<file path="src/rtl/dcache_ctrl_if.sv">
// CPU-side request/response and memory-side req/ready signals of the data cache.
// The slave modport is the cache's view; master is the CPU/memory environment.
interface dcache_ctrl_if;
  logic        mem_read;
  logic        mem_write;
  logic [31:0] addr;
  logic [31:0] wdata;
  logic [31:0] rdata;
  logic        dhit;
  logic        m_req;
  logic        m_we;
  logic [31:0] m_addr;
  logic [31:0] m_wdata;
  logic [31:0] m_rdata;
  logic        m_ready;

  modport slave (
    input  mem_read, mem_write, addr, wdata, m_rdata, m_ready,
    output rdata, dhit, m_req, m_we, m_addr, m_wdata
  );

  modport master (
    output mem_read, mem_write, addr, wdata, m_rdata, m_ready,
    input  rdata, dhit, m_req, m_we, m_addr, m_wdata
  );
endinterface

</file>
<file path="src/rtl/dcache_ctrl.sv">
// Direct-mapped write-through, no-write-allocate D-cache: read hit 0 cycles, miss refills a line.
// dhit=0 stalls the pipeline; memory requests hold address/data until m_ready.
module dcache_ctrl #(
  parameter int SETS       = 16,
  parameter int LINE_WORDS = 4
) (
  input  logic         clk,
  input  logic         reset,
  dcache_ctrl_if.slave io_bus
);
  localparam int INDEX_W = $clog2(SETS);
  localparam int OFF_W   = $clog2(LINE_WORDS);
  localparam int TAG_W   = 32 - 2 - OFF_W - INDEX_W;

  localparam logic [1:0] S_IDLE   = 2'd0;
  localparam logic [1:0] S_REFILL = 2'd1;
  localparam logic [1:0] S_WRITE  = 2'd2;
  localparam logic [1:0] S_DONE   = 2'd3;

  logic [1:0]       r_state;
  logic [SETS-1:0]  r_valid;
  logic [TAG_W-1:0] r_tag  [SETS];
  logic [31:0]      r_data [SETS][LINE_WORDS];
  logic [OFF_W-1:0] r_cnt;

  logic [TAG_W-1:0]   w_tag;
  logic [INDEX_W-1:0] w_index;
  logic [OFF_W-1:0]   w_word;
  logic               w_hit;
  logic               w_last;
  logic               w_refill_ack;
  logic               w_write_ack;
  logic               w_unused_ok;

  assign w_tag        = io_bus.addr[31 -: TAG_W];
  assign w_index      = io_bus.addr[2+OFF_W +: INDEX_W];
  assign w_word       = io_bus.addr[2 +: OFF_W];
  assign w_hit        = r_valid[w_index] && (r_tag[w_index] == w_tag);
  assign w_last       = (r_cnt == OFF_W'(LINE_WORDS - 1));
  assign w_refill_ack = (r_state == S_REFILL) && io_bus.m_ready;
  assign w_write_ack  = (r_state == S_WRITE) && io_bus.m_ready;
  assign w_unused_ok  = &{1'b0, io_bus.addr[1:0]};

  // Valid is dropped at miss detection so an aborted refill leaves the line invalid.
  always_ff @(posedge clk or posedge reset) begin
    if (reset) begin
      r_state <= S_IDLE;
      r_valid <= '0;
      r_cnt   <= '0;
    end else begin
      case (r_state)
        S_IDLE: begin
          if (io_bus.mem_write) begin
            r_state <= S_WRITE;
          end else if (io_bus.mem_read && !w_hit) begin
            r_valid[w_index] <= 1'b0;
            r_cnt            <= '0;
            r_state          <= S_REFILL;
          end
        end
        S_REFILL: begin
          if (io_bus.m_ready) begin
            r_cnt <= r_cnt + 1'b1;
            if (w_last) begin
              r_valid[w_index] <= 1'b1;
              r_state          <= S_IDLE;
            end
          end
        end
        S_WRITE: begin
          if (io_bus.m_ready) r_state <= S_DONE;
        end
        default: r_state <= S_IDLE;
      endcase
    end
  end

  always_ff @(posedge clk) begin
    if (w_refill_ack) begin
      r_data[w_index][r_cnt] <= io_bus.m_rdata;
      if (w_last) r_tag[w_index] <= w_tag;
    end else if (w_write_ack && w_hit) begin
      r_data[w_index][w_word] <= io_bus.wdata;
    end
  end

  logic        w_dhit;
  logic        w_m_req;
  logic        w_m_we;
  logic [31:0] w_m_addr;
  logic [31:0] w_m_wdata;

  always_comb begin
    w_dhit    = 1'b0;
    w_m_req   = 1'b0;
    w_m_we    = 1'b0;
    w_m_addr  = '0;
    w_m_wdata = '0;
    case (r_state)
      S_IDLE:   w_dhit = !io_bus.mem_write && !(io_bus.mem_read && !w_hit);
      S_REFILL: begin
        w_m_req  = 1'b1;
        w_m_addr = {w_tag, w_index, r_cnt, 2'b00};
      end
      S_WRITE: begin
        w_m_req   = 1'b1;
        w_m_we    = 1'b1;
        w_m_addr  = {io_bus.addr[31:2], 2'b00};
        w_m_wdata = io_bus.wdata;
      end
      default:  w_dhit = 1'b1;
    endcase
  end

  assign io_bus.dhit    = w_dhit;
  assign io_bus.m_req   = w_m_req;
  assign io_bus.m_we    = w_m_we;
  assign io_bus.m_addr  = w_m_addr;
  assign io_bus.m_wdata = w_m_wdata;
  assign io_bus.rdata   = r_data[w_index][w_word];
endmodule

</file>
<file path="src/flat_wrapper.sv">
// flat-port wrapper written by rule: the top's interface ports become plain ports
module dcache_ctrl_flat 
#(
  parameter int SETS       = 16,
  parameter int LINE_WORDS = 4
)
  (clk, reset, io_bus_mem_read, io_bus_mem_write, io_bus_addr, io_bus_wdata, io_bus_m_rdata, io_bus_m_ready, io_bus_rdata, io_bus_dhit, io_bus_m_req, io_bus_m_we, io_bus_m_addr, io_bus_m_wdata);
  dcache_ctrl_if io_bus_i ();
  input  logic clk;
  input  logic reset;
  input wire logic [$bits(io_bus_i.mem_read)-1:0] io_bus_mem_read;
  input wire logic [$bits(io_bus_i.mem_write)-1:0] io_bus_mem_write;
  input wire logic [$bits(io_bus_i.addr)-1:0] io_bus_addr;
  input wire logic [$bits(io_bus_i.wdata)-1:0] io_bus_wdata;
  input wire logic [$bits(io_bus_i.m_rdata)-1:0] io_bus_m_rdata;
  input wire logic [$bits(io_bus_i.m_ready)-1:0] io_bus_m_ready;
  output wire logic [$bits(io_bus_i.rdata)-1:0] io_bus_rdata;
  output wire logic [$bits(io_bus_i.dhit)-1:0] io_bus_dhit;
  output wire logic [$bits(io_bus_i.m_req)-1:0] io_bus_m_req;
  output wire logic [$bits(io_bus_i.m_we)-1:0] io_bus_m_we;
  output wire logic [$bits(io_bus_i.m_addr)-1:0] io_bus_m_addr;
  output wire logic [$bits(io_bus_i.m_wdata)-1:0] io_bus_m_wdata;
  assign io_bus_i.mem_read = io_bus_mem_read;
  assign io_bus_i.mem_write = io_bus_mem_write;
  assign io_bus_i.addr = io_bus_addr;
  assign io_bus_i.wdata = io_bus_wdata;
  assign io_bus_i.m_rdata = io_bus_m_rdata;
  assign io_bus_i.m_ready = io_bus_m_ready;
  assign io_bus_rdata = io_bus_i.rdata;
  assign io_bus_dhit = io_bus_i.dhit;
  assign io_bus_m_req = io_bus_i.m_req;
  assign io_bus_m_we = io_bus_i.m_we;
  assign io_bus_m_addr = io_bus_i.m_addr;
  assign io_bus_m_wdata = io_bus_i.m_wdata;
  dcache_ctrl #(.SETS(SETS), .LINE_WORDS(LINE_WORDS)) u_core (.clk(clk), .reset(reset), .io_bus(io_bus_i));
endmodule
</file>
<file path="config.mk">
export PLATFORM = ihp-sg13g2
export DESIGN_NAME = dcache_ctrl_flat
export DESIGN_NICKNAME = d
export VERILOG_FILES = /design/src/rtl/dcache_ctrl_if.sv /design/src/rtl/dcache_ctrl.sv /design/src/flat_wrapper.sv
export SDC_FILE = /design/constraint.sdc
export NUM_CORES = 2
export LEC_CHECK = 0
export BUFFER_PORTS_ARGS = -buffer_cell sg13g2_buf_2
export CAP_MARGIN = 20
export CORE_ASPECT_RATIO = 0.5
export CORE_UTILIZATION = 65
export DETAILED_ROUTE_END_ITERATION = 7
export HOLD_SLACK_MARGIN = 0.1
export PLACE_DENSITY = 0.89
export SLEW_MARGIN = 15
export SYNTH_ARGS = -nofsm -noshare
export SYNTH_HDL_FRONTEND = slang
export SYNTH_SLANG_ARGS = --single-unit
</file>
<file path="constraint.sdc">
create_clock -name clk -period 3.9 [get_ports clk]
set_input_delay 0.585 -clock clk [delete_from_list [all_inputs] [get_ports clk]]
set_output_delay 0.585 -clock clk [all_outputs]
set_load 0.02 [all_outputs]
</file>
==> out/metrics.sh <==
SYN_AREA_PER_CELL_UM2=18.16
GRT_OVERFLOW_TOTAL=0
AREAGROWTHSYNTHTOFINISH_PCT=14.06
ANTENNA_FOUND_INITIAL=38
FANOUT_VIOLATIONS=3
WORST_EP_REQUIRED_TIME_NS=3.31
PLACE_CONGESTION=0.5653
ITERATION_COUNT_OF_THE_INITIAL_DETAILED_ROUTING_PASS=6
PERIOD_MINUS_SLACK_NS=3.959
POST_DRT_WL_PER_CELL_UM=49.80
TIMING_HOLD_VIOLATIONS_FINAL=0
INITIALDRTVIOLATIONCOUNT=27768
FINAL.SETUP.TNS_NS=-0.1053
MAXCAPVIOLATIONS=0
SYNTH_CELL_TYPES=36
GR-USAGE-ALL-LAYERS=0.2298
DRT.ANTENNA.VIOLATING_NETS=0
REG_CLK_SLEW_REPORTED_PATHS_NS=0.03
WORST_PATH_MOST_REPEATED_CELL='buf_2'
HOLD_SLACK_NS=0.3160
VIOLATIONS_IN_THE_FINAL_REPORTS='max-fanout violations, negative setup slack'
SYNTH-MAIN-FF-CELL='dfrbpq_1'
WORSTHOLDPATHTYPE='reg -> reg'
GRT_FIRST_PASS_WIRELENGTH_UM=1366000
CRIT_BUF_INV=8
DETAIL_ROUTE.VIAS_PER_CELL=8.816
DIE_OUTLINE_WIDTH_UM=987.1
FLOORPLAN.INITIALDENSITY=0.6551
CRITICAL_PATH.STARTPOINT_TYPE='input port'
IOPINCOUNT=200
CRITICAL_PATH.STARTPOINT='io_bus_addr[7]'
CTS_SINKS=2452
ENDPOINT_KIND='primary output'
MOSTFREQUENTLAYOUTCELL='nand3_1'
POWER_PER_CELL_AREA_nW_PER_UM2=190.2
YOSYSWARNINGS=1
SYNTH-SEQ-AREA-SHARE=0.4078
WELL_TAP_COUNT=0
CTS.ROOT.BUFFER_CELL='buf_16'
CTS-BUFFERS-INSERTED=380
ROUTE.LAYER.METAL2.WL_UM=370200
CTS_TREE='built'
SYNTH_CELLS=16222
DETAILROUTE.WIRELENGTH.METAL4_UM=237400
ARRIVAL_NS=3.37
HOLD_BUFFERS_POST_CTS=0
ROUTED_WL_UM=1024000
VIA_COUNT=181198
DIE-AREA_UM2=504500
FP.COREAREA_UM2=449700
STATUS='finished, violations left'
DRT_DRC_VIOLATIONS_LEFT=0
SLOWEST_DELAY_NS=0.48
DESIGN_POWER_TOTAL_mW=63.92
SYNTHESIS.AREA_UM2=294600
WORST_SKEW_PAIR.LATE_LATENCY_NS=0.47
SETUP_VIOLATIONS=3
POSTSYNTHREGISTERBITS=2452
CLOCK_PATH_BUFFERS=4
TIMING.FMAX_MHz=252.6
R2R-START='u_core.r_tag[9][11]$_DFFE_PP_'
SYNTH.AREA.TOP_CELLS='dfrbpq_1 41%, mux4_1 9.6%, nand3_1 9.5%'
YOSYSTOPAREACELL='dfrbpq_1'
VIAS_IN_THE_FIRST_GLOBAL_ROUTE=160376
DIE_Y_UM=511.1
GRT_MAX_DEGREE=9
PATH_DELAY_FAMILY='buffers and inverters'
ROUTE.METAL3.WL_UM=389000
FINAL_NETS=20579
POST-ROUTE-PERIOD-UTIL=1.015
NUMPORTBUFFERS=195
FIN_WORST_SKEW_NS=0.03214
POST-DP-HPWL_UM=636400
IRDROPWORSTVDD_mV=5.809
CELLLEAKAGEPOWER_nW=10090
CP_SLOWEST_CELL='buf_1'
ROWS=125
HOLD_PATH_STARTPOINT='u_core.r_state[0]$_DFFE_PP0P_'
WORST-PATH-MAX-FANOUT=8
SYNTH_TOP_CELL_AREA_SHARE=0.4078
WORST_SLEW_PIN_SLEW_NS=1.662
TIMING.FINAL.WS_SETUP_NS=-0.05860
FINALMAXSLEWVIOLATIONS=0
TIMING.CRITICAL_PATH.CELLS='buf_2 > buf_2 > buf_2 > buf_1 > buf_1 > buf_1 > mux4_1 > mux4_1 > buf_4 > buf_2'
TIMING.SLEW.HEADROOM=0.3371
CLOCK_TREE.HTREE_LEVEL_COUNT=6
WORST-SETUP-PATH-TYPE='in -> out'
DRIVE_GT1_FRAC=0.1531
MOST-COMMON-LAYOUT-CELLS='3,089 x nand3_1, 2,731 x buf_1, 2,452 x dfrbpq_1'
[where the power goes]
part           switching (mW)  internal (mW)
sequential              0.224           33.0
combinational            4.70           2.49
clock                    8.78           14.7
total                    13.7           50.2
[final timing paths]
kind                                                     to  slack, ns  cells past startpoint
max                                        io_bus_rdata[11]      -0.06                     10
min                           u_core.r_state[1]$_DFFE_PP0P_       0.32                      1
max reg2reg                u_core.r_data[13][125]$_DFFE_PP_       0.35                     16
min reg2reg                   u_core.r_state[1]$_DFFE_PP0P_       0.32                      1
max in group asynchronous     u_core.r_state[1]$_DFFE_PP0P_       2.67                      5
min in group asynchronous     u_core.r_valid[4]$_DFFE_PP0P_       0.48                      2
[flip-flops by register name (all words and copies together), names as in the netlist]
name / count
u_core.r_valid: 16
u_core.r_cnt: 2
u_core.r_data: 2048
u_core.r_state: 2
u_core.r_tag: 384
[final cells by class]
| class | instances | area (µm²) |
|---|---|---|
| Clock buffer | 393 | 17830 |
| Clock inverter | 1 | 10.89 |
| Sequential cell | 2452 | 120100 |
| Tie cell | 2434 | 17660 |
| Timing Repair Buffer | 3843 | 35250 |
| Inverter | 25 | 137.9 |
| Fill cell | 15264 | 113700 |
| Antenna cell | 63 | 342.9 |
| Multi-Input combinational cell | 11342 | 144700 |
[per-stage QoR]
step                      cells  area [µm²]  setup WS (ns)  utilization
after floorplan           18654      312300          1.095            -
after global placement    20086      317800        0.09170       0.7066
after detailed placement  20094      317900        -0.3204       0.7068
after CTS                 20488      335700        0.07445       0.7464
after global routing      20534      336000     -0.0009774       0.7470
final                     20553      336100       -0.05860       0.7472
[cell families after synthesis]
group | share of synthesized area
AO/OA/AOI/OAI | 0.04007
flip-flops | 0.4078
XOR/XNOR | 0.001626
buffers and inverters | 0.1011
other | 0.00004927
AND/OR/NAND/NOR | 0.3230
multiplexers | 0.1263
[Yosys cell counts (all sizes together) (5+ instances only)]
master,n
nand4,13
nor2b,13
and2,580
xor2,16
or2,9
nand2,37
nor3,3089
nand2b,23
a21oi,23
nand3,3089
o21ai,21
mux2,493
a22oi,1037
and4,5
nor2,1091
a221oi,8
nor4,1030
xnor2,17
inv,25
buf,2401
dfrbpq,2452
mux4,742
[repair_timing]
action,CTS,global route
setup endpoints to repair,0,2
gates resized for setup,0,1
setup buffers,0,2
[layer usage]
metal   vias up  track usage  share of wire
Metal5        -     0.009347          0.026
Metal4     2985      0.08963           0.23
Metal3    26529       0.3298           0.38
Metal2    82267       0.5158           0.36
Metal1    69417            -              -
Power figures use the tool's default switching activity.
